==> config.mk <==
export PLATFORM = asap7
export DESIGN_NAME = instr_fetch_unit_flat
export DESIGN_NICKNAME = d
export VERILOG_FILES = /design/src/rtl/mips_fetch_pkg.sv /design/src/rtl/instr_fetch_unit_if.sv /design/src/rtl/instr_fetch_unit_timeout_ctr.sv /design/src/rtl/instr_fetch_unit.sv /design/src/flat_wrapper.sv
export SDC_FILE = /design/constraint.sdc
export NUM_CORES = 1
export LEC_CHECK = 0
export ABC_AREA = 1
export BUFFER_PORTS_ARGS = -buffer_cell BUFx2_ASAP7_75t_R
export CAP_MARGIN = 10
export CORE_MARGIN = 3
export CORE_UTILIZATION = 57
export CORNER = TC
export DETAILED_ROUTE_END_ITERATION = 8
export PLACE_DENSITY = 0.88
export REMOVE_ABC_BUFFERS = 1
export SLEW_MARGIN = 20
export SYNTH_ARGS = -nofsm -noshare
export SYNTH_HDL_FRONTEND = slang
export SYNTH_HIERARCHICAL = 1
export SYNTH_MINIMUM_KEEP_SIZE = 0
export SYNTH_SLANG_ARGS = --single-unit
==> constraint.sdc <==
# times in ps, capacitances in fF
create_clock -name clk -period 500 [get_ports clk]
set_input_delay 100 -clock clk [delete_from_list [all_inputs] [get_ports clk]]
set_output_delay 100 -clock clk [all_outputs]
set_load 1 [all_outputs]
==> src/rtl/mips_fetch_pkg.sv <==
// Shared definitions for the instruction fetch unit: FSM state encoding,
// default sequential PC increment, reset PC and the word-alignment width.
package mips_fetch_pkg;

  typedef enum logic [1:0] {
    IDLE  = 2'd0,
    FETCH = 2'd1,
    DONE  = 2'd2
  } fetch_state_e;

  localparam int          DEF_PC_STEP = 4;
  localparam logic [31:0] RESET_PC    = 32'h0000_0000;
  // Number of low address bits forced to zero to word-align a PC.
  localparam int          ALIGN_BITS  = 2;

endpackage

==> src/rtl/instr_fetch_unit_if.sv <==
// Instruction memory read port: req/ready handshake with address and data.
// master = fetch unit, slave = instruction memory.
interface instr_fetch_unit_if #(
  parameter int DATA_W = 32
);
  logic              mem_req;
  logic [DATA_W-1:0] mem_addr;
  logic [DATA_W-1:0] mem_rdata;
  logic              mem_ready;

  modport master (
    output mem_req,
    output mem_addr,
    input  mem_rdata,
    input  mem_ready
  );

  modport slave (
    input  mem_req,
    input  mem_addr,
    output mem_rdata,
    output mem_ready
  );
endinterface

==> src/rtl/instr_fetch_unit_timeout_ctr.sv <==
// FETCH watchdog: counts cycles while enabled and flags the last allowed
// cycle. Only compiled when FETCH_TIMEOUT_EN is defined.
`ifdef FETCH_TIMEOUT_EN
module fetch_timeout_ctr #(
  parameter int LIMIT = 255
) (
  input  logic clk,
  input  logic rst,
  input  logic clr,
  input  logic en,
  output logic expired
);
  localparam int CW = $clog2(LIMIT + 1);

  logic [CW-1:0] cnt_q, cnt_d;

  // expired is high during the LIMIT-th enabled cycle since the last clear
  assign expired = en && (cnt_q == CW'(LIMIT - 1));

  // next count: clear wins, otherwise advance until expiry
  always_comb begin
    cnt_d = cnt_q;
    if (clr) begin
      cnt_d = '0;
    end else if (en && !expired) begin
      cnt_d = cnt_q + 1'b1;
    end
  end

  // count register
  always_ff @(posedge clk or posedge rst) begin
    if (rst) begin
      cnt_q <= '0;
    end else begin
      cnt_q <= cnt_d;
    end
  end
endmodule
`endif

==> src/rtl/instr_fetch_unit.sv <==
// Multi-cycle MIPS instruction fetch engine: IDLE -> FETCH -> DONE -> IDLE.
// Reads the PC, fetches one word over the req/ready port, latches the IR and
// returns the next PC (sequential or redirect) with a one-cycle write strobe.
// Optional FETCH timeout is enabled by defining FETCH_TIMEOUT_EN.
module instr_fetch_unit
  import mips_fetch_pkg::*;
#(
  parameter int DATA_W         = 32,
  parameter int PC_STEP        = DEF_PC_STEP,
  parameter int TIMEOUT_CYCLES = 255
) (
  input  logic                   clk,
  input  logic                   rst,
  input  logic                   fetch_start,
  input  logic [DATA_W-1:0]      pc_cur,
  input  logic                   redirect_valid,
  input  logic [DATA_W-1:0]      redirect_target,
  output logic [DATA_W-1:0]      pc_next,
  output logic                   pc_write,
  instr_fetch_unit_if.master     mem,
  output logic [DATA_W-1:0]      ir_out,
  output logic                   ir_valid,
  output logic                   busy,
  output logic                   fetch_err
);

  fetch_state_e      state_q, state_d;
  logic [DATA_W-1:0] pc_next_q, pc_next_d;
  logic              pc_write_q, pc_write_d;
  logic              mem_req_q, mem_req_d;
  logic [DATA_W-1:0] mem_addr_q, mem_addr_d;
  logic [DATA_W-1:0] ir_q, ir_d;
  logic              ir_valid_q, ir_valid_d;
  logic              busy_q, busy_d;
  logic              fetch_err_q, fetch_err_d;
  logic              timeout_hit;
  logic [DATA_W-1:0] pc_cur_al, redirect_al;

  assign pc_cur_al   = {pc_cur[DATA_W-1:ALIGN_BITS], {ALIGN_BITS{1'b0}}};
  assign redirect_al = {redirect_target[DATA_W-1:ALIGN_BITS], {ALIGN_BITS{1'b0}}};

`ifdef FETCH_TIMEOUT_EN
  // counter is held clear while idle, so every FETCH starts from zero
  fetch_timeout_ctr #(.LIMIT(TIMEOUT_CYCLES)) u_timeout (
    .clk     (clk),
    .rst     (rst),
    .clr     (state_q == IDLE),
    .en      (state_q == FETCH),
    .expired (timeout_hit)
  );
`else
  // no watchdog in this build: FETCH waits for mem_ready indefinitely
  assign timeout_hit = (TIMEOUT_CYCLES < 0);
`endif

  // next-state and registered-output logic; redirect has top priority
  always_comb begin
    state_d     = state_q;
    pc_next_d   = pc_next_q;
    pc_write_d  = 1'b0;
    mem_req_d   = mem_req_q;
    mem_addr_d  = mem_addr_q;
    ir_d        = ir_q;
    ir_valid_d  = 1'b0;
    busy_d      = busy_q;
    fetch_err_d = 1'b0;

    if (redirect_valid) begin
      pc_next_d  = redirect_al;
      pc_write_d = 1'b1;
    end

    unique case (state_q)
      IDLE: begin
        if (!redirect_valid && fetch_start) begin
          state_d    = FETCH;
          mem_addr_d = pc_cur_al;
          mem_req_d  = 1'b1;
          busy_d     = 1'b1;
        end
      end
      FETCH: begin
        if (redirect_valid) begin
          // abort: any data arriving this cycle is dropped
          state_d   = IDLE;
          mem_req_d = 1'b0;
          busy_d    = 1'b0;
        end else if (timeout_hit) begin
          state_d     = IDLE;
          mem_req_d   = 1'b0;
          busy_d      = 1'b0;
          fetch_err_d = 1'b1;
        end else if (mem.mem_ready) begin
          state_d    = DONE;
          ir_d       = mem.mem_rdata;
          ir_valid_d = 1'b1;
          pc_next_d  = mem_addr_q + DATA_W'(PC_STEP);
          pc_write_d = 1'b1;
          mem_req_d  = 1'b0;
        end
      end
      DONE: begin
        state_d = IDLE;
        busy_d  = 1'b0;
      end
      default: begin
        state_d   = IDLE;
        mem_req_d = 1'b0;
        busy_d    = 1'b0;
      end
    endcase
  end

  // state and output registers
  always_ff @(posedge clk or posedge rst) begin
    if (rst) begin
      state_q     <= IDLE;
      pc_next_q   <= DATA_W'(RESET_PC);
      pc_write_q  <= 1'b0;
      mem_req_q   <= 1'b0;
      mem_addr_q  <= '0;
      ir_q        <= '0;
      ir_valid_q  <= 1'b0;
      busy_q      <= 1'b0;
      fetch_err_q <= 1'b0;
    end else begin
      state_q     <= state_d;
      pc_next_q   <= pc_next_d;
      pc_write_q  <= pc_write_d;
      mem_req_q   <= mem_req_d;
      mem_addr_q  <= mem_addr_d;
      ir_q        <= ir_d;
      ir_valid_q  <= ir_valid_d;
      busy_q      <= busy_d;
      fetch_err_q <= fetch_err_d;
    end
  end

  assign pc_next      = pc_next_q;
  assign pc_write     = pc_write_q;
  assign mem.mem_req  = mem_req_q;
  assign mem.mem_addr = mem_addr_q;
  assign ir_out       = ir_q;
  assign ir_valid     = ir_valid_q;
  assign busy         = busy_q;
  assign fetch_err    = fetch_err_q;

endmodule
==> src/flat_wrapper.sv <==
// flat-port wrapper written by rule: the top's interface ports become plain ports
module instr_fetch_unit_flat import mips_fetch_pkg::*;
#(
  parameter int DATA_W         = 32,
  parameter int PC_STEP        = DEF_PC_STEP,
  parameter int TIMEOUT_CYCLES = 255
)
  (clk, rst, fetch_start, pc_cur, redirect_valid, redirect_target, pc_next, pc_write, ir_out, ir_valid, busy, fetch_err, mem_mem_req, mem_mem_addr, mem_mem_rdata, mem_mem_ready);
  instr_fetch_unit_if #(.DATA_W(DATA_W)) mem_i ();
  input  logic clk;
  input  logic rst;
  input  logic fetch_start;
  input  logic [DATA_W-1:0] pc_cur;
  input  logic redirect_valid;
  input  logic [DATA_W-1:0] redirect_target;
  output logic [DATA_W-1:0] pc_next;
  output logic pc_write;
  output logic [DATA_W-1:0] ir_out;
  output logic ir_valid;
  output logic busy;
  output logic fetch_err;
  output wire logic [$bits(mem_i.mem_req)-1:0] mem_mem_req;
  output wire logic [$bits(mem_i.mem_addr)-1:0] mem_mem_addr;
  input wire logic [$bits(mem_i.mem_rdata)-1:0] mem_mem_rdata;
  input wire logic [$bits(mem_i.mem_ready)-1:0] mem_mem_ready;
  assign mem_mem_req = mem_i.mem_req;
  assign mem_mem_addr = mem_i.mem_addr;
  assign mem_i.mem_rdata = mem_mem_rdata;
  assign mem_i.mem_ready = mem_mem_ready;
  instr_fetch_unit #(.DATA_W(DATA_W), .PC_STEP(PC_STEP), .TIMEOUT_CYCLES(TIMEOUT_CYCLES)) u_core (.clk(clk), .rst(rst), .fetch_start(fetch_start), .pc_cur(pc_cur), .redirect_valid(redirect_valid), .redirect_target(redirect_target), .pc_next(pc_next), .pc_write(pc_write), .mem(mem_i), .ir_out(ir_out), .ir_valid(ir_valid), .busy(busy), .fetch_err(fetch_err));
endmodule
==> metrics.md, run 1 <==
| Metric | Value |
|---|---|
| Sw frac | `0.3881` |
| Starting Density | `0.5970` |
| Core area | `approximately 130 µm²` |
| Syn avg cell area | `around 0.13 µm²` |
| Cell area after synthesis | `approximately 80 µm²` |
| Post-Layout Cell Count | `slightly below 1000` |
| Leakage Power | `around 62 nW` |
| Status | `finished, final reports clean` |
| First-pass iteration count of the detailed router | `4` |
| Fin util | `0.7543` |
| Min-delay worst type | `in2reg` |
| Pin count of the biggest net entering global routing | `60` |
| CTS Buffer Depth | `2` |
| Inst Count DP | `950` |
| Commonest non-fill, non-tap cell in the layout | `BUFx2` |
| Num rows | `42` |
| Final Cycle Share | `0.7035` |
| Vias in the first global route | `5615` |
| Via/cell ratio | `between 6 and 7` |
| Hold Buf Count CTS | `0` |
| Num CTS Buffers | `9` |
| Sequential power share | `0.429` |
| DRC viols | `0` |
| Die Span Y | `around 18 µm` |
| Vias | `6158` |
| Worst r2r src | `u_core/state_q[1]` |
| Total global routing track utilization | `0.08074` |
| Hpwl dp | `roughly 1.8 mm` |
| Dpl ws | `118.0 ps` |
| Final wirelength | `~2.2 mm` |
| Slack of the worst reg-to-reg path | `148 ps` |
| Most frequent cells in the layout | `BUFx2 (195), INVx1 (119), DFFASRHQNx1 (100), TIEHIx1 (100), NOR2x1 (96)` |
| WS Path Type | `reg2reg` |
| Wl on M2 | `roughly 730 µm` |
| Syn. warnings | `33` |
| Final Skew | `between 4 and 5 ps` |
| Main area contributors after synthesis | `DFFASRHQNx1 (48%), NOR2x1 (11%), AO21x1 (9.1%), INVx1 (6.6%), OAI21x1 (4.5%)` |
| CTS tree | `built` |
| Wire length on M4 | `roughly 340 µm` |
| Max-cap violations | `0` |
| Comb pwr share | `0.434` |
| Unrepaired setup endpoints after global routing | `false` |
| Die area | `317.7 µm²` |
| Slew margin rel. | `0.3880` |
| CP arrival | `415 ps` |
| M3 WL | `around 960 µm` |
| Antenna viol nets, final | `0` |
| Setup TNS | `0 ps` |
| Area Growth Syn to Fin | `26.34%` |
| Crit Path Max Fanout | `28` |
| Placer congestion estimate | `about 0.56` |
| Post-CTS resize count | `0` |
| Share of cells above drive strength 1 | `0.3005` |
| Clock-pin slew on the worst setup and hold paths | `30 ps` |
| Max Slew Vio Count | `0` |
| Worst path required time | `between 500 and 600 ps` |
| Worst-skew pair later-pin latency | `between 60 and 70 ps` |
| Drt wl/cell | `approximately 2.3 µm` |
| Critical Path End Type | `register` |
| Synth area leader | `DFFASRHQNx1` |
| Cells after synthesis | `roughly 590` |
| Post-CTS setup repair buffer count | `0` |
| GRT overflow | `0` |
| Tightest Pin Transition | `195.8 ps` |
| Tmin final | `between 300 and 400 ps` |
| Reg2Reg Capture Point | `u_core/pc_next[11]` |
| H-tree depth | `3` |
| Worst min-delay path startpoint | `pc_cur[2]` |
| Psw | `381.5 µW` |
| Detailed Route Iter0 Violations | `192` |
| R2R depth | `6` |
| Crit start category | `register` |
| DIE WIDTH | `roughly 18 µm` |
| Worst Slack Setup Final | `~150 ps` |
| Top cell type's share of synthesized area | `0.4757` |
| Fmax | `2843 MHz` |
| Sequential share of the synthesized area | `0.4757` |
| First-pass GRT wire length | `3.226 mm` |
| Clock power share | `0.137` |
| Root buf cell | `BUFx4` |
| Hold depth | `2` |
| Hold EP | `u_core/mem.mem_addr[2]` |
| Ports | `~200` |
| Worst VDD drop | `between 0.003 and 0.004 V` |
| Power Dens Cells | `9765 nW/µm²` |
| I/O Buffers | `roughly 190` |
| Diode count | `0` |
| Synthesis-stage register bit count | `100` |
| P_int | `about 600 µW` |
| Library cells used by synthesis | `26` |
| Final setup vio count | `0` |
| CP Launch Point | `u_core/state_q[1]` |
| Fin nets | `about 1000` |
| Sink Count | `100` |
| Hold Violations, Final | `0` |
==> power groups by stage <==
stage / clock network, mW / registers, mW / logic [mW]
after floorplan: 0 / 0.417 / 0.286
after global placement: 0 / 0.425 / 0.423
after detailed placement: 0 / 0.428 / 0.431
after CTS: 0.135 / 0.421 / 0.433
after global routing: 0.142 / 0.428 / 0.453
final: 0.135 / 0.421 / 0.427
==> worst max path at each step <==
stage	end	slack, ps	cells past startpoint
after floorplan	u_core/pc_next[11]	-166	5
after global placement	u_core/pc_next[11]	119	6
after detailed placement	u_core/pc_next[11]	118	6
after CTS	u_core/pc_next[11]	151	6
after global routing	u_core/pc_next[11]	135	6
final	u_core/pc_next[11]	148	6
==> sequential cells by signal, indices dropped and copies added, names as in the netlist <==
| name | cells |
|---|---|
| u_core/state_q | 2 |
| u_core/pc_next | 32 |
| u_core/ir_out | 32 |
| u_core/mem.mem_addr | 30 |
| u_core/pc_write | 1 |
| u_core/mem.mem_req | 1 |
| u_core/busy | 1 |
| u_core/ir_valid | 1 |
==> synth_stat cells <==
library cell / count
AND2x2: 19
AND3x1: 6
AO21x1: 83
AO221x1: 6
AO22x1: 1
AOI21x1: 4
AOI22x1: 16
BUFx2: 19
BUFx3: 7
BUFx6f: 3
DFFASRHQNx1: 100
INVx1: 120
INVx2: 2
NAND2x1: 38
NAND2x2: 2
NAND3x1: 3
NOR2x1: 96
NOR2x2: 6
NOR3x1: 4
OA21x2: 6
OAI21x1: 31
OR2x2: 4
OR3x1: 7
TIEHIx1: 1
TIELOx1: 1
XOR2x2: 9
==> logic make-up (layout without fill, tap and decap cells) <==
| logic type | after synthesis | after routing | share of synthesized area |
|---|---|---|---|
| buffers and inverters | 151 | 338 | 0.09788 |
| other | 2 | 103 | 0.001098 |
| AO/OA/AOI/OAI | 147 | 147 | 0.1919 |
| XOR/XNOR | 9 | 9 | 0.01811 |
| flip-flops | 100 | 100 | 0.4757 |
| AND/OR/NAND/NOR | 185 | 185 | 0.2153 |
==> worst max-delay path, stage by stage (launching register included) <==
cell         delay (ps)
DFFASRHQNx1          70
INVx1                20
NOR2x2               21
AND3x1               72
NOR2x2               84
AO22x1               51
OR2x2                23
==> final cells by class <==
type	count	area, µm²
Sequential cell	100	37.91
Tap cell	84	2.449
Fill cell	694	32.81
Tie cell	103	4.505
Inverter	122	5.395
Timing Repair Buffer	200	14.78
Clock inverter	4	0.3791
Clock buffer	12	1.371
Multi-Input combinational cell	341	33.90
==> per-layer routing <==
layer,part of all wire,GRT usage
M4,0.15,0.04986
M2,0.33,0.1646
M5,0.072,0.03799
M7,0,0
M3,0.44,0.1472
M6,0,0
==> per-stage QoR <==
stage	power (mW)	cell area (µm²)	hold slack, ps
6_report	0.9832	100.7	48.64
5_1_grt	1.023	100.7	44.11
4_1_cts	0.9892	100.7	46.81
3_5_place_dp	0.8588	98.94	69.05
3_3_place_gp	0.8478	98.94	67.46
2_1_floorplan	0.7032	81.68	66.82
(Power assumes the default switching activity.)
==> run 2: changes to the inputs <==
--- a/config.mk
+++ b/config.mk
@@ -5,14 +5,14 @@
 export SDC_FILE = /design/constraint.sdc
 export NUM_CORES = 1
 export LEC_CHECK = 0
-export ABC_AREA = 1
+export ABC_AREA = 0
 export BUFFER_PORTS_ARGS = -buffer_cell BUFx2_ASAP7_75t_R
 export CAP_MARGIN = 10
 export CORE_MARGIN = 3
-export CORE_UTILIZATION = 57
+export CORE_UTILIZATION = 47
 export CORNER = TC
 export DETAILED_ROUTE_END_ITERATION = 8
-export PLACE_DENSITY = 0.88
+export PLACE_DENSITY = 0.79
 export REMOVE_ABC_BUFFERS = 1
 export SLEW_MARGIN = 20
 export SYNTH_ARGS = -nofsm -noshare
==> constraint.sdc (replaced) <==
# times in ps, capacitances in fF
create_clock -name clk -period 306 [get_ports clk]
set_input_delay 61.2 -clock clk [delete_from_list [all_inputs] [get_ports clk]]
set_output_delay 61.2 -clock clk [all_outputs]
set_load 1 [all_outputs]
==> run 2 against run 1 <==
  * Final area decreased by 2.0%
  * Global-route usage decreased by 0.87 points
  * Sequential power increased by 12%
  * Utilization decreased by 11 points
  * Final cell count decreased by 5.7%
  * First-iteration DRC count decreased by 24%
  * Non-clock buffer count increased by 28
  * Critical path type unchanged
==> metrics.md, run 2 <==
| Metric | Value |
|---|---|
| Hpwl dp | `around 1.8 mm` |
| CP Launch Point | `u_core/mem.mem_addr[14]` |
| Die area | `347.9 µm²` |
| Max Slew Vio Count | `0` |
| Starting Density | `0.4922` |
| I/O Buffers | `roughly 190` |
| Crit start category | `register` |
| Sequential share of the synthesized area | `0.5038` |
| CTS tree | `built` |
| DIE WIDTH | `18.65 µm` |
| CP peak stage delay | `roughly 65 ps` |
| WS Path Type | `reg2reg` |
| Synth area leader | `DFFASRHQNx1` |
| Placer congestion estimate | `roughly 0.6` |
| Setup TNS | `0 ps` |
| Vias in the first global route | `~5400` |
| Top-count cell post-synth | `INVx1` |
| Post-CTS resize count | `0` |
| Top_reg_cell synth | `DFFASRHQNx1` |
| Final wirelength | `2.131 mm` |
| Via/cell ratio | `6.411` |
| Detailed Route Iter0 Violations | `146` |
| Hold Buf Count CTS | `0` |
| Worst VDD drop | `around 0.0033 V` |
| Worst r2r src | `u_core/mem.mem_addr[14]` |
| Fin nets | `approximately 920` |
| Area Growth Syn to Fin | `31.16%` |
| Syn avg cell area | `between 0.1 and 0.15 µm²` |
| FFs w/ async S/R, synth | `1.000` |
| Tmin final | `286.7 ps` |
| CP arrival | `about 350 ps` |
| Slew margin rel. | `0.6750` |
| Final Cycle Share | `0.9369` |
| GRT overflow | `0` |
| Bufs and invs on worst path | `1` |
| CP cell instances | `OR5x1 > OR3x2 > BUFx3 > OR2x4 > AO31x2` |
| Drt wl/cell | `approximately 2.3 µm` |
| Fmax | `~3500 MHz` |
| Worst path slowest cell | `OR5x1` |
| First-pass GRT wire length | `about 3.1 mm` |
| Worst path required time | `367 ps` |
| Num rows | `between 40 and 50` |
| Post-CTS setup repair buffer count | `0` |
| Min-delay worst type | `in2reg` |
| Main area contributors after synthesis | `DFFASRHQNx1 (50%), OA21x2 (9.2%), INVx1 (6.3%), OR2x2 (4.5%), NAND2x1 (3.8%)` |
| Cell area after synthesis | `~75 µm²` |
| Sink Count | `100` |
| Final Skew | `approximately 4.8 ps` |
| M3 WL | `approximately 890 µm` |
| Synthesis-stage register bit count | `100` |
| Wire length on M4 | `roughly 400 µm` |
| Hold Violations, Final | `0` |
| Power Dens Cells | `between 10000 and 15000 nW/µm²` |
| Top cell type's share of synthesized area | `0.5038` |
| Cells after synthesis | `510` |
| Wl on M2 | `between 600 and 700 µm` |
| Worst-skew pair later-pin latency | `approximately 66 ps` |
| Leakage Power | `67.49 nW` |
| Antenna viol nets, final | `0` |
| Total global routing track utilization | `0.07200` |
| Diode count | `0` |
| Core area | `152.9 µm²` |
| Crit Path Max Fanout | `10` |
| Root buf cell | `BUFx4` |
| First-pass iteration count of the detailed router | `4` |
| Commonest non-fill, non-tap cell in the layout | `BUFx2` |
| Synth top cells by count | `INVx1 (108), DFFASRHQNx1 (100), OA21x2 (68), OR2x2 (39), NAND2x1 (33)` |
| Final hold slack | `~14 ps` |
| Most frequent cells in the layout | `BUFx2 (196), INVx1 (106), DFFASRHQNx1 (100), TIEHIx1 (100), OA21x2 (68)` |
| Num CTS Buffers | `9` |
| Share of cells above drive strength 1 | `0.4872` |
| Max-cap violations | `0` |
| Syn. warnings | `33` |
| Library cells used by synthesis | `32` |
| Status | `finished, final reports clean` |
| Die Span Y | `about 19 µm` |
| Worst min-delay path startpoint | `pc_cur[14]` |
| Final setup vio count | `0` |
| Tightest Pin Transition | `slightly above 100 ps` |
| DRC viols | `0` |
| CP top delay family | `simple AND/OR/NAND/NOR gates` |
| Ports | `around 200` |
| Vias | `5840` |
| Critical Path End Type | `register` |
| CTS Buffer Depth | `2` |
| Clock-pin slew on the worst setup and hold paths | `28 ps` |
| Pin count of the biggest net entering global routing | `61` |
| Unrepaired setup endpoints after global routing | `false` |
| H-tree depth | `3` |
## run 2: changes by cell type in the layout (fill, tap and decap cells not counted), sizes merged, moves of 12 or more
| cell | before | now |
|---|---|---|
| OR2 | 4 | 43 |
| AO222 | 0 | 15 |
| INV | 126 | 109 |
| AOI22 | 16 | 1 |
| NOR2 | 102 | 1 |
| OA21 | 6 | 68 |
| BUF | 212 | 242 |
| OAI21 | 31 | 16 |
| OR4 | 0 | 14 |
| AND2 | 19 | 7 |
| AO21 | 83 | 9 |
## run 2: cell families (layout without fill, tap and decap cells)
logic type	count (synthesis)	in the layout	share of synthesized area
buffers and inverters	141	351	0.09882
AO/OA/AOI/OAI	135	135	0.2257
AND/OR/NAND/NOR	124	124	0.1535
flip-flops	100	100	0.5038
XOR/XNOR	8	8	0.01705
other	2	103	0.001163
## run 2: per-layer routing
layer  GRT usage  part of all wire  vias to the layer above
M1             -                 -                     2177
M4       0.05217              0.19                      120
M5       0.03877             0.085                        2
M2        0.1364              0.31                     3056
M3        0.1299              0.42                      485
M6             0                 0                        0
M7             0                 0                        -
## run 2: report_power, final
group	switching, mW	total (mW)	internal, mW	leakage, nW
logic	0.199	0.419	0.220	47.3
registers	0.0400	0.472	0.432	18.2
clock network	0.117	0.211	0.0935	2.00
total	0.356	1.10	0.746	67.5
## run 2: through the flow
| stage | setup WS (ps) | std cells | util | total power [mW] | cell area (µm²) |
|---|---|---|---|---|---|
| floorplan | -187.3 | 578 | - | 0.7334 | 76.95 |
| global placement | 28.11 | 896 | 0.6347 | 0.8996 | 97.03 |
| detailed placement | 25.73 | 896 | 0.6347 | 0.9053 | 97.03 |
| CTS | 21.94 | 911 | 0.6456 | 1.110 | 98.69 |
| global route | 11.17 | 911 | 0.6456 | 1.144 | 98.69 |
| finish | 19.32 | 911 | 0.6456 | 1.102 | 98.69 |
## run 2: cell type report
type	instances	area, µm²
Inverter	108	4.768
Fill cell	833	54.18
Timing Repair Buffer	228	17.41
Clock buffer	14	1.589
Multi-Input combinational cell	267	29.82
Sequential cell	100	37.91
Tie cell	103	4.505
Clock inverter	1	0.07290
Tap cell	90	2.624
## run 2: worst paths after layout
kind	end	cells past startpoint	slack [ps]
min in group asynchronous	u_core/ir_out[11]	3	20
setup / recovery	u_core/pc_next[30]	5	19
setup reg to reg	u_core/pc_next[30]	5	19
max in group asynchronous	u_core/mem.mem_addr[25]	3	242
hold / removal	u_core/mem.mem_addr[14]	2	14
hold reg to reg	u_core/pc_next[1]	2	68
==> run 3: changes to the inputs <==
--- a/config.mk
+++ b/config.mk
@@ -5,14 +5,14 @@
 export SDC_FILE = /design/constraint.sdc
 export NUM_CORES = 1
 export LEC_CHECK = 0
-export ABC_AREA = 0
+export ABC_AREA = 1
 export BUFFER_PORTS_ARGS = -buffer_cell BUFx2_ASAP7_75t_R
 export CAP_MARGIN = 10
 export CORE_MARGIN = 3
 export CORE_UTILIZATION = 47
 export CORNER = TC
 export DETAILED_ROUTE_END_ITERATION = 8
-export PLACE_DENSITY = 0.79
+export PLACE_DENSITY = 0.78
 export REMOVE_ABC_BUFFERS = 1
 export SLEW_MARGIN = 20
 export SYNTH_ARGS = -nofsm -noshare
==> run 3 against run 2 <==
  * Clock skew decreased by 0.17 ps
  * Die area increased by 4.0%
  * Sequential share of layout area decreased by 1.5 points
  * Critical endpoint is now u_core/pc_next[31]
  * Utilization decreased by 2.1 points
  * Setup slack got worse by 7.8 ps
  * Sequential power increased by 42%
  * Largest power group is now combinational logic
  * Clock power increased by 9.5%
  * Final area increased by 4.2%
  * Combinational power increased by 76%
==> metrics.md, run 3 (synthesis gave the netlist of run 1 again) <==
| Metric | Value |
|---|---|
| Detailed Route Iter0 Violations | `98` |
| Sw frac | `0.3783` |
| Pin count of the biggest net entering global routing | `68` |
| CTS Buffer Depth | `2` |
| Slew margin rel. | `0.5874` |
| Post-CTS resize count | `0` |
| Post-CTS setup repair buffer count | `0` |
| CTS tree | `built` |
| Fin nets | `994` |
| H-tree depth | `3` |
| Sink Count | `100` |
| First-pass iteration count of the detailed router | `4` |
| Share of cells above drive strength 1 | `0.3129` |
| Power Total | `between 1.5 and 2 mW` |
| Vias in the first global route | `between 5000 and 6000` |
| Fmax | `3396 MHz` |
| Psw | `between 600 and 700 µW` |
| Vias | `5972` |
| First-pass GRT wire length | `3.214 mm` |
| Power Dens Cells | `15910 nW/µm²` |
| Leakage Power | `around 65 nW` |
| Inst Count DP | `slightly below 1000` |
| I/O Buffers | `~190` |
| Root buf cell | `BUFx4` |
| Dpl ws | `roughly 17 ps` |
| Unrepaired setup endpoints after global routing | `false` |
| Final Cycle Share | `0.9624` |
| Via/cell ratio | `roughly 6` |
| Total global routing track utilization | `0.07106` |
| Crit Path Max Fanout | `67` |
| Min-delay worst type | `in2async` |
| Final Skew | `4.645 ps` |
| Sequential power share | `0.409` |
| Worst path required time | `roughly 350 ps` |
| Antenna viol nets, final | `0` |
| Clock power share | `0.141` |
| Diode count | `0` |
| Final wirelength | `between 2 and 2.5 mm` |
| Final setup vio count | `0` |
| Max-cap violations | `0` |
| Tightest Pin Transition | `between 100 and 150 ps` |
| Worst Slack Setup Final | `roughly 11 ps` |
| Hpwl dp | `approximately 1.8 mm` |
| Status | `finished, final reports clean` |
| Area Growth Syn to Fin | `28.98%` |
| Most frequent cells in the layout | `BUFx2 (194), INVx1 (119), DFFASRHQNx1 (100), TIEHIx1 (100), NOR2x1 (96)` |
| CP arrival | `approximately 340 ps` |
| DIE WIDTH | `approximately 19 µm` |
| Clock-pin slew on the worst setup and hold paths | `just over 30 ps` |
| Num rows | `47` |
| Tmin final | `approximately 300 ps` |
| Worst VDD drop | `0.004363 V` |
| Crit start category | `register` |
| Critical Path End Type | `register` |
| Ports | `a little over 200` |
| Max Slew Vio Count | `0` |
| DRC viols | `0` |
| Commonest non-fill, non-tap cell in the layout | `BUFx2` |
| Placer congestion estimate | `approximately 0.57` |
| Num CTS Buffers | `9` |
| Hold Buf Count CTS | `0` |
| Worst-skew pair later-pin latency | `roughly 66 ps` |
| P_int | `a little over 1 mW` |
| GRT overflow | `0` |
| Hold Violations, Final | `0` |
| Comb pwr share | `0.450` |
| WS Path Type | `reg2reg` |
| Drt wl/cell | `about 2.2 µm` |
| Setup TNS | `0 ps` |
| Core area | `164.5 µm²` |
| Fin util | `0.6250` |
| Post-Layout Cell Count | `roughly 990` |
| Die area | `roughly 360 µm²` |
| Starting Density | `0.4846` |
| Die Span Y | `19.02 µm` |
[run 3: changes by cell type in the layout (fill, tap and decap cells not counted), sizes merged, moves of 14 or more]
cell / change
NOR2: +101
AO21: +74
OA21: -62
OR2: -39
INV: +17
AO222: -15
AOI22: +15
OAI21: +15
BUF: -14
OR4: -14
[run 3: final cells by class]
cell class | count | area [µm²]
inverters | 122 | 5.395
tie cells | 103 | 4.505
flip-flops and latches | 100 | 37.91
fillers | 918 | 61.67
clock inverters | 4 | 0.3353
multi-input cells | 341 | 33.90
repair buffers | 216 | 16.48
well taps | 94 | 2.741
clock buffers | 12 | 1.531
[run 3: layer usage]
| layer | part of all wire | wire length, µm | up-vias | GRT usage |
|---|---|---|---|---|
| M1 | - | - | 2323 | - |
| M4 | 0.19 | 419 | 108 | 0.06116 |
| M5 | 0.076 | 166 | 0 | 0.03558 |
| M7 | 0 | 0 | - | 0 |
| M3 | 0.39 | 846 | 392 | 0.1172 |
| M6 | 0 | 0 | 0 | 0 |
| M2 | 0.34 | 738 | 3149 | 0.1414 |
[run 3: final timing paths]
check	start	to	slack [ps]	cells past startpoint
max	u_core/state_q[0]	u_core/pc_next[31]	11	5
min	rst	u_core/pc_next[25]	4	2
max reg2reg	u_core/state_q[0]	u_core/pc_next[31]	11	5
min reg2reg	u_core/pc_next[1]	u_core/pc_next[1]	67	2
max in group asynchronous	rst	u_core/ir_out[28]	202	3
min in group clk	redirect_target[7]	u_core/pc_next[7]	10	3
[run 3: power by group through the flow]
stage | Sequential [mW] | Combinational, mW | Clock (mW)
2_1_floorplan | 0.681 | 0.468 | 0
3_5_place_dp | 0.680 | 0.746 | 0
6_report | 0.668 | 0.736 | 0.231
5_1_grt | 0.679 | 0.787 | 0.244
4_1_cts | 0.669 | 0.749 | 0.236
3_3_place_gp | 0.677 | 0.742 | 0
[run 3: stage by stage]
| step | hold WS, ps | cell area, µm² |
|---|---|---|
| 2_1_floorplan | 64.23 | 81.68 |
| 3_5_place_dp | 68.80 | 100.9 |
| 5_1_grt | 2.032 | 102.8 |
| 3_3_place_gp | 68.20 | 100.9 |
| 4_1_cts | 3.486 | 102.8 |
| 6_report | 4.499 | 102.8 |
[run 3: critical path, cell delays in order, from the launching register on]
cell	delay (ps)
DFFASRHQNx1	82
NOR2x2	28
AND3x1	47
BUFx6f	53
OAI21x1	27
OAI21x1	16
